<file path="src/rtl/ram_stream_port_if.sv">
// Purpose: bundles the command, stream and RAM-pin signals of ram_stream_port.
// Latency: none; this is a pure signal bundle.
// Backpressure: carries s_valid/s_ready and m_valid/m_ready, which are handled by the port logic.
// Ports: master = the sequencer view (drives RAM pins, s_ready, m_data/m_valid, busy/done);
//        slave  = the environment view (command, s_data/s_valid, m_ready, ram_do).
interface ram_stream_port_if #(
   parameter int ADDR_BITS = 13,
   parameter int WIDTH     = 8
);
   logic                 start;
   logic                 wr;
   logic [ADDR_BITS-1:0] base;
   logic [ADDR_BITS:0]   len;
   logic                 busy;
   logic                 done;
   logic [WIDTH-1:0]     s_data;
   logic                 s_valid;
   logic                 s_ready;
   logic [WIDTH-1:0]     m_data;
   logic                 m_valid;
   logic                 m_ready;
   logic [ADDR_BITS-1:0] ram_addr;
   logic                 ram_we;
   logic [WIDTH-1:0]     ram_di;
   logic [WIDTH-1:0]     ram_do;

   modport master (
      input  start, wr, base, len, s_data, s_valid, m_ready, ram_do,
      output busy, done, s_ready, m_data, m_valid, ram_addr, ram_we, ram_di
   );

   modport slave (
      output start, wr, base, len, s_data, s_valid, m_ready, ram_do,
      input  busy, done, s_ready, m_data, m_valid, ram_addr, ram_we, ram_di
   );
endinterface

</file>
<file path="src/rtl/ram_stream_port.sv">
// Purpose: turns a one-shot burst command into consecutive single-port RAM accesses, streaming bytes in/out.
// Latency: write beat lands in the cycle it is accepted; read data appears 2 cycles after start, then 1/cycle.
// Backpressure: s_valid low or m_ready low stalls the burst cycle-for-cycle with no loss or duplication.
// Ports: clk, rst_n (async active-low); io (master modport): start/wr/base/len command, busy/done status,
//        s_* write stream, m_* read stream, ram_addr/ram_we/ram_di/ram_do RAM pins.
module ram_stream_port #(
   parameter int ADDR_BITS = 13,
   parameter int WIDTH     = 8
) (
   input  logic               clk,
   input  logic               rst_n,
   ram_stream_port_if.master  io
);
   typedef enum logic [1:0] {IDLE, WR, RD_WAIT, RD_OUT} state_t;

   localparam logic [ADDR_BITS:0] CNT_ONE = (ADDR_BITS+1)'(1);

   state_t               state_q, state_d;
   logic [ADDR_BITS-1:0] ptr_q, ptr_d;
   logic [ADDR_BITS:0]   cnt_q, cnt_d;
   logic                 done_q, done_d;

   logic [ADDR_BITS-1:0] ptr_inc;
   logic                 s_fire;
   logic                 m_fire;
   logic                 last_beat;
   logic [WIDTH-1:0]     wr_byte;
   logic [WIDTH-1:0]     rd_byte;

   // Address arithmetic wraps modulo 2**ADDR_BITS by truncation.
   assign ptr_inc   = ptr_q + 1'b1;
   assign s_fire    = (state_q == WR) && io.s_valid;
   assign m_fire    = (state_q == RD_OUT) && io.m_ready;
   assign last_beat = (cnt_q == CNT_ONE);
   assign wr_byte   = io.s_data;
   assign rd_byte   = io.ram_do;

   assign io.s_ready = (state_q == WR);
   assign io.ram_we  = s_fire;
   assign io.ram_di  = wr_byte;
   assign io.m_valid = (state_q == RD_OUT);
   assign io.m_data  = rd_byte;
   assign io.busy    = (state_q != IDLE);
   assign io.done    = done_q;
   // On a read handshake the next address is presented early so the RAM's
   // registered read has the following byte ready next cycle (no bubble).
   // While stalled the address is held, keeping ram_do (and m_data) stable.
   assign io.ram_addr = m_fire ? ptr_inc : ptr_q;

   always_comb begin
      state_d = state_q;
      ptr_d   = ptr_q;
      cnt_d   = cnt_q;
      done_d  = 1'b0;
      case (state_q)
         IDLE: begin
            if (io.start) begin
               ptr_d = io.base;
               cnt_d = io.len;
               if (io.len == '0) begin
                  done_d = 1'b1;
               end else if (io.wr) begin
                  state_d = WR;
               end else begin
                  state_d = RD_WAIT;
               end
            end
         end
         WR: begin
            if (s_fire) begin
               ptr_d = ptr_inc;
               cnt_d = cnt_q - 1'b1;
               if (last_beat) begin
                  state_d = IDLE;
                  done_d  = 1'b1;
               end
            end
         end
         RD_WAIT: begin
            // One cycle for the RAM to register base before data is valid.
            state_d = RD_OUT;
         end
         RD_OUT: begin
            if (m_fire) begin
               ptr_d = ptr_inc;
               cnt_d = cnt_q - 1'b1;
               if (last_beat) begin
                  state_d = IDLE;
                  done_d  = 1'b1;
               end
            end
         end
         default: state_d = IDLE;
      endcase
   end

   always_ff @(posedge clk or negedge rst_n) begin
      if (!rst_n) begin
         state_q <= IDLE;
         ptr_q   <= '0;
         cnt_q   <= '0;
         done_q  <= 1'b0;
      end else begin
         state_q <= state_d;
         ptr_q   <= ptr_d;
         cnt_q   <= cnt_d;
         done_q  <= done_d;
      end
   end
endmodule

</file>
<file path="src/flat_wrapper.sv">
// flat-port wrapper written by rule: the top's interface ports become plain ports
module ram_stream_port_flat 
#(
   parameter int ADDR_BITS = 13,
   parameter int WIDTH     = 8
)
  (clk, rst_n, io_start, io_wr, io_base, io_len, io_s_data, io_s_valid, io_m_ready, io_ram_do, io_busy, io_done, io_s_ready, io_m_data, io_m_valid, io_ram_addr, io_ram_we, io_ram_di);
  ram_stream_port_if #(.ADDR_BITS(ADDR_BITS), .WIDTH(WIDTH)) io_i ();
  input  logic clk;
  input  logic rst_n;
  input wire logic [$bits(io_i.start)-1:0] io_start;
  input wire logic [$bits(io_i.wr)-1:0] io_wr;
  input wire logic [$bits(io_i.base)-1:0] io_base;
  input wire logic [$bits(io_i.len)-1:0] io_len;
  input wire logic [$bits(io_i.s_data)-1:0] io_s_data;
  input wire logic [$bits(io_i.s_valid)-1:0] io_s_valid;
  input wire logic [$bits(io_i.m_ready)-1:0] io_m_ready;
  input wire logic [$bits(io_i.ram_do)-1:0] io_ram_do;
  output wire logic [$bits(io_i.busy)-1:0] io_busy;
  output wire logic [$bits(io_i.done)-1:0] io_done;
  output wire logic [$bits(io_i.s_ready)-1:0] io_s_ready;
  output wire logic [$bits(io_i.m_data)-1:0] io_m_data;
  output wire logic [$bits(io_i.m_valid)-1:0] io_m_valid;
  output wire logic [$bits(io_i.ram_addr)-1:0] io_ram_addr;
  output wire logic [$bits(io_i.ram_we)-1:0] io_ram_we;
  output wire logic [$bits(io_i.ram_di)-1:0] io_ram_di;
  assign io_i.start = io_start;
  assign io_i.wr = io_wr;
  assign io_i.base = io_base;
  assign io_i.len = io_len;
  assign io_i.s_data = io_s_data;
  assign io_i.s_valid = io_s_valid;
  assign io_i.m_ready = io_m_ready;
  assign io_i.ram_do = io_ram_do;
  assign io_busy = io_i.busy;
  assign io_done = io_i.done;
  assign io_s_ready = io_i.s_ready;
  assign io_m_data = io_i.m_data;
  assign io_m_valid = io_i.m_valid;
  assign io_ram_addr = io_i.ram_addr;
  assign io_ram_we = io_i.ram_we;
  assign io_ram_di = io_i.ram_di;
  ram_stream_port #(.ADDR_BITS(ADDR_BITS), .WIDTH(WIDTH)) u_core (.clk(clk), .rst_n(rst_n), .io(io_i));
endmodule
</file>
<file path="config.mk">
export PLATFORM = ihp-sg13g2
export DESIGN_NAME = ram_stream_port_flat
export DESIGN_NICKNAME = d
export VERILOG_FILES = /design/src/rtl/ram_stream_port_if.sv /design/src/rtl/ram_stream_port.sv /design/src/flat_wrapper.sv
export SDC_FILE = /design/constraint.sdc
export NUM_CORES = 1
export LEC_CHECK = 0
export BUFFER_PORTS_ARGS = -buffer_cell sg13g2_buf_2
export CAP_MARGIN = 40
export CORE_MARGIN = 25
export CORE_UTILIZATION = 40
export DETAILED_ROUTE_END_ITERATION = 7
export PLACE_DENSITY = 0.66
export SLEW_MARGIN = 20
export SYNTH_ARGS = -nofsm -noshare
export SYNTH_HDL_FRONTEND = slang
export SYNTH_SLANG_ARGS = --single-unit
</file>
<file path="constraint.sdc">
create_clock -name clk -period 1.2 [get_ports clk]
set_clock_uncertainty 0.05 [all_clocks]
set_input_delay 0.24 -clock clk [delete_from_list [all_inputs] [get_ports clk]]
set_output_delay 0.24 -clock clk [all_outputs]
set_load 0.02 [all_outputs]
</file>
==> impl_summary.md, run 1 <==
Outcome
The flow ran to the end, but the final reports show violations. The checks that failed: negative setup slack.

Place
After detailed placement, the total cell area comes to 0.00527 mm². At the end of routability-driven placement, the weighted congestion stood at 0.524. Once detailed placement completed, the half-perimeter wirelength came to 9160 µm. The pre-CTS worst setup slack is -54.0 ps.

Input and output buffers added on the ports amount to 50.

Die
The total I/O pin count is 83. The height of the die is 156 µm. The area of the placeable core is 0.0108 mm².

The number of tapcells is 0. The floorplan has 27 rows. The die covers 0.0245 mm².

The initial core utilization is 42.0%. In this run the horizontal extent of the chip is 156 µm.

Cells and area
Across the whole layout, storage elements account for 0.00148 mm². The synthesis-to-finish area growth is 42.6%. The antenna diode count is 0. In the final layout, the multi-input gates occupy 0.00278 mm².

Cells with a size suffix above 1 make up 32.2% of the layout. In the final design database the tool counted 539 nets. After filler insertion, the fill cell instance count of the layout stands at 580.

Measured on the finished design, the core utilization comes to 59.9%. With fillers left out, the area of the finished cells amounts to 0.00645 mm².

Drt
The routed design has 12800 µm of wire. The via count normalized by instance count is 6.26. The count of antenna-violating nets left after detailed routing is 0. The detailed router placed 3067 vias in this run. The DRC violation count after routing is 0. The detailed router finished its first iteration with 209 violations. Before antenna repair, the detailed router went through 4 iterations. The post-detailed-route wirelength per cell is 26.1 µm.

Pwr
Total power for the finished layout comes to 6.06 mW. The leakage power is 316 nW. The areal power density over the cells is 939 mW/mm². The maximum ir drop on the vdd rail is 0.0131 V.

STA
Headroom to the max-slew limit came out at 89.8%. The worst hold slack is 163 ps. The worst path uses 123% of the clock period. The final count of negative-setup-slack endpoints is 33. For the pin with the worst max-slew slack, the measured transition is 256 ps. Setup repair after global routing could not meet its margin everywhere.

The number of hold-slack violations in the final timing report is 0. The maximum frequency from static timing analysis is 678 MHz. The slack of the critical path is -276 ps. The number of max-fanout violations in the final report was 0. The worst path in the final design needs a cycle of 1480 ps, including I/O delays and setup. The max-slew violation count is 0.

Logic synthesis
For this run, the leading register cell type out of synthesis is dfrbpq_1. The area of the mapped netlist is 0.00453 mm². The post-synthesis cell type with the largest combined area is dfrbpq_1. The post-synthesis cell type count is 34. The mean instance size in the synthesized netlist is 13.6 µm². The number of warning messages in the yosys log is 1. After synthesis, the largest area contributor takes up 32.5% of total cell area. The flip-flop and latch count after synthesis is 30.

Sequential elements use 32.5% of the synthesized area. The number of nets handed over by synthesis was 383. The synthesized netlist cell count is 334. After synthesis, the cell types taking the most area are dfrbpq_1 (32%), nor2_1 (6.4%), o21ai_1 (5.2%).

Clock network
The number of hold buffers added after cts is 0. TritonCTS built the clock tree. The clock slew seen by the registers of the worst setup and hold paths is 40 ps. The maximum number of buffers from clock root to sink is 2. CTS built an H-tree with a depth of 3. Buffers inserted during clock tree synthesis total 9.

The clock latency of the later-clocked register in the worst-skew pair is 220 ps. Clock tree synthesis selected as its root buffer the cell buf_4. The number of clock sinks is 30.

Setup path
The path type of the worst setup path is reg2out. The cell with the biggest individual delay on the critical path is and4_2. The critical-path maximum fanout is 3. Walking the worst path, the cells encountered are buf_2, and4_2, nand3_1, nor2_2, xor2_1, buf_2. In this design, the largest share of critical-path delay is due to simple AND/OR/NAND/NOR gates. STA classifies the critical path endpoint as an output pin. The most common cell type on the critical path is buf_2. The data arrival time of the critical path is 1190 ps. Measured in cells, the most critical reg-to-reg path has a length of 11. The critical path crosses 6 cells after its start point. STA classifies the critical path startpoint as a register. The number of buffers and inverters on the critical path is 2. The required time reported for the critical path endpoint is 910 ps. The largest single stage delay on the critical path is 200 ps.

Global routing
Summed over all layers, the global routing overflow is 0. The initial antenna violation count is 0. Entering global routing, the biggest net connects 9 pins. The via count of the first global-routing pass was 2922. The first global-routing pass estimated 18900 µm of wire.

For this run, the total global-route usage over all layers was measured as 6.86%.

Worst hold path
The worst hold path passes through 3 cells. The type of the most critical hold path is in2reg.

Run
The total of max-cap violations is 0.
## layout by cell type, fill, tap and decap left out, types with 7 or more instances in the layout
master     n
nor4_1    10
nand2_2    8
buf_4     13
inv_1     16
o21ai_1   26
buf_8     16
nor2_1    29
and2_1     7
nand3b_1   7
nor4_2    10
nand3_1   18
a221oi_1   9
nor3_1    11
dfrbpq_1  25
buf_1     84
nand4_1   11
nor2_2    12
buf_2     73
a22oi_1    9
and4_1     9
xnor2_1   13
nand2_1   12
## cell type report
type | count | area share (%)
multi-input combinational | 249 | 43.1
timing repair buffer | 182 | 30.0
sequential | 30 | 22.9
clock buffer | 9 | 2.02
inverter | 18 | 1.86
clock inverter | 2 | 0.169
## logic make-up after synthesis
| family | after synthesis | synth area share [%] |
|---|---|---|
| compound gates | 56 | 13.3 |
| xor+xnor | 17 | 5.45 |
| buf+inv | 55 | 10.5 |
| flops | 30 | 32.5 |
| mux | 4 | 1.60 |
| simple gates | 172 | 36.7 |
## cells in the mapped netlist (all sizes together) (3+ instances only)
library cell	instances
nor2	41
buf	37
dfrbpq	30
o21ai	26
nand2	20
nor4	20
inv	18
nand3	18
nor3	16
xnor2	13
nand4	11
and4	10
a221oi	9
a22oi	9
and2	8
nand3b	7
a21o	6
a21oi	6
or2	5
mux2	4
nand2b	4
or4	4
xor2	4
and3	3
nor2b	3
## path summary, 6_finish.rpt
kind | from | endpoint | slack [ps]
min | io_len[1] | u_core.cnt_q[1] | 160
max | u_core.ptr_q[1] | io_ram_addr[6] | -280
min in group asynchronous | rst_n | u_core.cnt_q[9] | 200
max in group asynchronous | rst_n | u_core.state_q[1] | 590
max reg2reg | u_core.ptr_q[1] | u_core.ptr_q[5] | -180
min reg2reg | u_core.cnt_q[7] | u_core.cnt_q[7] | 310
## per-stage QoR
stage | std cells | TNS (ps)
floorplan | 334 | -107
global placement | 426 | -82.7
detailed placement | 426 | -310
CTS | 469 | -2480
global route | 490 | -6370
finish | 490 | -3480
## report_power, final
part / total (mW) / switching [mW] / internal [mW]
registers: 2.12 / 0.226 / 1.89
logic: 3.41 / 1.70 / 1.72
clock network: 0.530 / 0.251 / 0.279
## what timing repair did
action,CTS,global route
endpoints found under the hold margin,0,0
pin swaps,26,39
resized for setup,38,68
setup endpoints to repair,15,44
setup buffers,33,23
## routing by layer
layer	track usage, %	vias up	wire length, µm	share of wire, %
Metal5	0	-	0	0
Metal4	0.207	0	717	5.6
Metal3	10.8	129	5410	42
Metal2	17.1	1420	6640	52
Metal1	-	1518	-	-
## state kept, by name (all words and copies together) (netlist names)
signal and flops:
u_core.io.done 1, u_core.cnt_q 14, u_core.state_q 2, u_core.ptr_q 13
## worst reg2reg max path, stage by stage, from the launching register on
cell and delay [ps]:
dfrbpq_1 180, buf_2 100, and4_2 210, nand3_1 130
buf_2 110, buf_2 70, buf_2 60, buf_1 60
buf_1 60, buf_1 70, a22oi_1 80, a22oi_1 80
Power figures use the tool's default switching activity.
==> inputs of run 2 (changes only) <==
--- a/config.mk
+++ b/config.mk
@@ -10,7 +10,6 @@
 export CORE_MARGIN = 25
 export CORE_UTILIZATION = 40
 export DETAILED_ROUTE_END_ITERATION = 7
-export PLACE_DENSITY = 0.66
 export SLEW_MARGIN = 20
 export SYNTH_ARGS = -nofsm -noshare
 export SYNTH_HDL_FRONTEND = slang
==> constraint.sdc (replaced) <==
create_clock -name clk -period 1.9 [get_ports clk]
set_clock_uncertainty 0.05 [all_clocks]
set_input_delay 0.38 -clock clk [delete_from_list [all_inputs] [get_ports clk]]
set_output_delay 0.38 -clock clk [all_outputs]
set_load 0.01 [all_outputs]
==> impl_summary.md, run 2 (synthesis gave the netlist of run 1 again) <==
Global routing
The initial antenna violation count is 0. The first global-routing pass estimated 17100 µm of wire. The via count of the first global-routing pass came to 2610. Across every metal layer, demand over resource in global routing totals 6.20%. The pin count of the biggest net entering global routing is 9.

The total congestion overflow after global routing is 0.

Setup path
The critical-path maximum fanout is 6. The required time reported for the critical path endpoint is 1470 ps. The type of element launching the critical path is a register. The number of buffers and inverters on the critical path is 2. The type of destination of the critical path is an output pin.

The cell with the biggest individual delay on the critical path is and4_1. Data on the critical path arrives at its endpoint at 1330 ps. Walking the worst path, the cells encountered are buf_1, and4_1, nand3_1, nor2_1, xor2_1, buf_2. The biggest cell delay along the critical path is 260 ps. The cell type group with the largest total delay on the critical path is simple AND/OR/NAND/NOR gates. The setup path with the least slack is of type reg2out.

Drt
The via count normalized by instance count is 6.76. The count of antenna-violating nets left after detailed routing is 0. The detailed-route via count is 2594. The DRC violation count after routing is 0. The first TritonRoute pass finished after 4 iterations.

The total routed wirelength is 11000 µm. Dividing the detail-routed wire length by the instance count gives 28.5 µm. For this block, the initial DRC count from the detailed router was 218.

STA
The number of max-fanout violations in the final report came to 0. On the final layout, the worst hold slack is 289 ps. The number of hold-slack violations in the final timing report is 0. The post-route fraction of the period consumed by the critical path is 92.6%. The maximum frequency from static timing analysis is 568 MHz.

Adding up every negative setup slack in the final design gives 0 ps. The relative slew slack is 87.6%. The max-slew violation count is 0. Setup repair after global routing left no endpoint under its margin. Setup violations remaining at the end of the flow were counted as 0. At the pin with the least slew margin, the transition time is 310 ps.

The time the final worst path needs with I/O delays and setup is 1760 ps.

Run
The total of max-cap violations is 0.

Clock network
The clock latency of the later-clocked register in the worst-skew pair is 230 ps. The total clock buffers created by CTS is 9. TritonCTS built the clock tree. The maximum number of buffers from clock root to sink is 2.

The number of hold buffers added after cts is 0. Clock-pin slew was measured on the worst setup and hold paths at 40 ps. The number of clock sinks is 30. The maximum level of the CTS H-tree is 3. The root buffer cell chosen for the clock tree is buf_4.

Die
The full die area is 0.0245 mm². The initial utilization of the core area, before any placement, comes to 42.0%. The height of the die is 156 µm.

The area of the placeable core is 0.0108 mm². Across the placement rows, the number of tap cells is 0. The floorplan row count is 27. The total I/O pin count is 83. The chip width is 156 µm.

Pwr
The leakage power is 380 nW. The maximum ir drop on the vdd rail is 0.0106 V. Power comes to 2.96 mW.

Power spread over the standard cell area amounts to 598 mW/mm².

Cells and area
Of the cells placed in the final design, the portion with a size suffix greater than 1 is 18.2%. u_core.cnt_q holds more flip-flops than any other register. The largest registers in the layout are u_core.cnt_q (14), u_core.ptr_q (13), u_core.state_q (2). Leaving out fill and tap cells, the most frequent cells in the layout are buf_2 (51), nor2_1 (40), dfrbpq_1 (30), o21ai_1 (26), buf_1 (23). The library cell used most frequently in the layout, excluding fill and tap cells, is buf_2.

The number of flip-flops under the largest register name is 14. The antenna diode count is 0. In the final design database the tool counted 433 nets. The synthesis-to-finish area growth is 9.46%.

Worst hold path
The path class of the tightest hold or removal check is reg2reg.

Place
The routability-driven placement congestion ratio is 0.524. Input and output buffers added on the ports amount to 50. The detailed-placement wirelength estimate is 8680 µm.

Outcome
The run finished with clean final reports.
## run 2: cell types whose count changed in the layout (fill, tap and decap cells not counted), sizes merged
cell	delta
buf	-106
## run 2: worst min-delay path: cells and delay by family (launching register included)
kind	cells	cell delay, ps
buffers and inverters	1	40
AO/OA/AOI/OAI	1	60
flip-flops	1	210
## run 2: repair_timing
item	CTS	global route
setup buffers	0	2
endpoints found under the hold margin	0	0
endpoints found under the setup margin	0	6
gates resized for setup	0	1
## run 2: final timing paths
check                                  start         endpoint  slack, ps  depth (start not counted)
setup reg to reg           u_core.state_q[0]  u_core.cnt_q[9]        360                          6
setup / recovery             u_core.ptr_q[1]   io_ram_addr[6]        140                          6
hold / removal               u_core.cnt_q[7]  u_core.cnt_q[7]        290                          2
min in group asynchronous              rst_n  u_core.cnt_q[6]        360                          1
max in group asynchronous              rst_n  u_core.ptr_q[4]       1110                          2
hold reg to reg              u_core.cnt_q[7]  u_core.cnt_q[7]        290                          2
## run 2: per-stage QoR
stage          util [%]  worst slack (ps)  instance area (µm²)  std cells
2_1_floorplan         -               543                 4530        334
3_3_place_gp       44.4               318                 4780        371
3_5_place_dp       44.4               293                 4780        371
4_1_cts            45.7              38.6                 4920        382
5_1_grt            46.0              11.4                 4960        384
6_report           46.0               140                 4960        384
## run 2: area by class of cell
class                   instances  area, µm²
fillers                       686       5820
multi-input cells             249       2590
flip-flops and latches         30       1470
repair buffers                 76        659
clock buffers                   9        131
inverters                      18       99.8
clock inverters                 2       10.9
## run 2: power by group
group / switching (mW) / internal [mW]
clock: 0.164 / 0.176
sequential: 0.219 / 1.19
combinational: 0.689 / 0.524
total: 1.07 / 1.89
## run 2: routing by layer
metal   vias to the layer above  GRT usage [%]  wire, µm
Metal1                     1316              -         -
Metal2                     1187           15.4      5460
Metal3                       89           9.81      4950
Metal4                        2          0.264       528
Metal5                        -              0        18
==> inputs of run 3 (changes only) <==
--- a/config.mk
+++ b/config.mk
@@ -10,6 +10,7 @@
 export CORE_MARGIN = 25
 export CORE_UTILIZATION = 40
 export DETAILED_ROUTE_END_ITERATION = 7
+export SETUP_SLACK_MARGIN = 0.15
 export SLEW_MARGIN = 20
 export SYNTH_ARGS = -nofsm -noshare
 export SYNTH_HDL_FRONTEND = slang
==> impl_summary.md, run 3 (synthesis gave the netlist of run 1 again) <==
Cells and area
The sequential cells in the finished layout cover a total of 0.00148 mm². The filler cells instantiated in the layout total 688. The multi-input gate area in the final layout is 0.00259 mm². The synthesis-to-finish area growth is 10.9%. In the layout the commonest cells are buf_2 (52), nor2_1 (40), o21ai_1 (26), buf_1 (26), dfrbpq_1 (23). The number of flip-flops under the largest register name is 14. The antenna diode count is 0. The most frequent standard cell in the layout excluding fill and tap cells is buf_2. The largest registers in the layout are u_core.cnt_q (14), u_core.ptr_q (13), u_core.state_q (2).

The ratio of cells with drive above 1 in the final layout is 21.1%. Ranked by flip-flop count, first place goes to u_core.cnt_q. The number of nets at the end of the flow is 438.

Cells fill 46.6% of the core in the end.

Pwr
Net switching is 36.1% of the power. Sequential cells burn 47.4% of the power. The cell-internal power is 1.91 mW.

The analysis attributes to net switching a power of 1.08 mW. The power after layout is 3.00 mW. The clock group share of total power is 11.4%. The areal power density over the cells is 597 mW/mm².

The leakage power is 376 nW. Combinational logic burns 41.2% of the power. VDD sags by at most 0.0106 V.

Die
Measured along the x axis, the die boundary spans 156 µm. The height of the die is 156 µm. The initial core utilization is 42.0%. The flow inserted 0 tap cells.

The die covers 0.0245 mm². In this run the core area contains 27 standard-cell rows. During I/O placement, the number of pins put on the boundary was 83.

The core region is 0.0108 mm².

Setup path
The worst setup path is captured at an output pin. For the worst setup path, the data required time is 1470 ps. Along the worst path, the maximum fanout reaches 5. The origin of the critical flop-to-flop path is u_core.state_q[0]. The startpoint of the most critical setup path is u_core.ptr_q[4]. The path type of the worst setup path is reg2out. For this design, the slowest cell found on the critical path is dfrbpq_1.

The data arrival time of the critical path is 1230 ps. The biggest cell delay along the critical path is 220 ps. The type of element launching the critical path is a register. Walking the worst path, the cells encountered are nand4_1, buf_4, nor3_2, buf_1, nand2_1, xnor2_1, buf_2.

Global routing
The initial antenna violation count is 0. The pin count of the biggest net entering global routing is 9. The first-pass GRT wire length is 17200 µm. After global routing the overflow that remains totals 0. The total routing usage reported by global routing is 6.23%. The via count of the first global-routing pass is 2624.

Clock network
The maximum number of buffers from clock root to sink is 2. TritonCTS built the clock tree. The H-tree was split into 3 levels. After clock tree synthesis, the clock-pin slew on the worst setup and hold paths is 40 ps.

The cell chosen for the clock root is buf_4. For the worst-skew pair, the clock arrives at the later sink with an insertion delay of 230 ps. The tree built by TritonCTS fans out to 30 sinks. The number of hold buffers added after cts is 0.

The total clock buffers created by CTS is 9.

Run
The tool flagged a number of max-cap violations equal to 0.

Drt
The post-detailed-route wirelength per cell is 28.8 µm. The DRC violation count after routing is 0. The first routing iteration left 276 violations. After detailed routing, the number of vias per cell comes to 6.73. For this run, the detailed router's first-pass iteration total came to 4. The routed layout has 2617 vias. Summed over all layers, the routed wires come to 11200 µm. The count of antenna-violating nets left after detailed routing is 0.

STA
The number of hold-slack violations in the final timing report is 0. The post-route fraction of the period consumed by the critical path is 87.6%. Setup repair after global routing could not meet its margin everywhere.

The worst-margin pin slew is 313 ps. The final count of negative-setup-slack endpoints is 0. Setup total negative slack on the finished layout was measured at 0 ps.

The relative slew slack is 87.5%. The maximum frequency from static timing analysis is 601 MHz. For the finished layout, the period the worst path requires is 1660 ps. The number of max-fanout violations in the final report was 0.

The max-slew violation count is 0.

Place
The number of buffer cells added on primary ports is 50. The detailed-placement wirelength estimate is 8680 µm. The routability-driven placement congestion ratio is 0.524.

Worst hold path
The beginning of the worst hold path is u_core.cnt_q[7]. The type of the most critical hold path is reg2reg.

Outcome
The flow ran to the end, and the final reports show no timing, DRC or antenna violations.
[run 3: stage by stage]
| step | setup WS, ps | area, µm² | instances | hold WS [ps] |
|---|---|---|---|---|
| 4_1_cts | 155 | 4960 | 384 | 289 |
| 2_1_floorplan | 543 | 4530 | 334 | 251 |
| 3_5_place_dp | 293 | 4780 | 371 | 279 |
| 3_3_place_gp | 318 | 4780 | 371 | 273 |
| 5_1_grt | 113 | 5020 | 389 | 288 |
| 6_report | 236 | 5020 | 389 | 289 |
[run 3: path summary, 6_finish.rpt]
kind	slack, ps	end	depth (start not counted)
max in group asynchronous	1120	u_core.ptr_q[4]	2
setup / recovery	240	io_ram_addr[9]	7
hold reg to reg	290	u_core.cnt_q[7]	2
setup reg to reg	420	u_core.cnt_q[9]	6
min in group asynchronous	360	u_core.cnt_q[11]	1
hold / removal	290	u_core.cnt_q[7]	2
[run 3: power groups by stage]
stage          clock network [mW]  logic, mW  registers (mW)
2_1_floorplan                   0      0.965            1.34
3_3_place_gp                    0       1.19            1.40
3_5_place_dp                    0       1.21            1.41
4_1_cts                     0.346       1.22            1.40
5_1_grt                     0.379       1.39            1.46
6_report                    0.342       1.23            1.42
[run 3: final cells by class]
| class | instances | area share [%] |
|---|---|---|
| Timing Repair Buffer | 81 | 14.0 |
| Clock inverter | 2 | 0.217 |
| Clock buffer | 9 | 2.60 |
| Multi-Input combinational cell | 249 | 51.6 |
| Sequential cell | 30 | 29.5 |
| Inverter | 18 | 2.02 |
[run 3: critical path: cells and delay by family, from the launching register on]
family	cells	cell delay [ps]
and+or+nand+nor	3	350
buffers and inverters	3	320
DFF	1	220
xor gates and xnor gates	1	110
[run 3: repair_timing]
| action | in CTS | in global routing |
|---|---|---|
| setup buffers | 2 | 5 |
| gates resized for setup | 3 | 11 |
| pin swaps | 2 | 5 |
| setup endpoints to repair | 9 | 9 |
[run 3: metal layers]
layer   wire length, µm  global-route usage, %
Metal5                1                      0
Metal4              688                  0.264
Metal3             4970                   9.87
Metal2             5540                   15.5
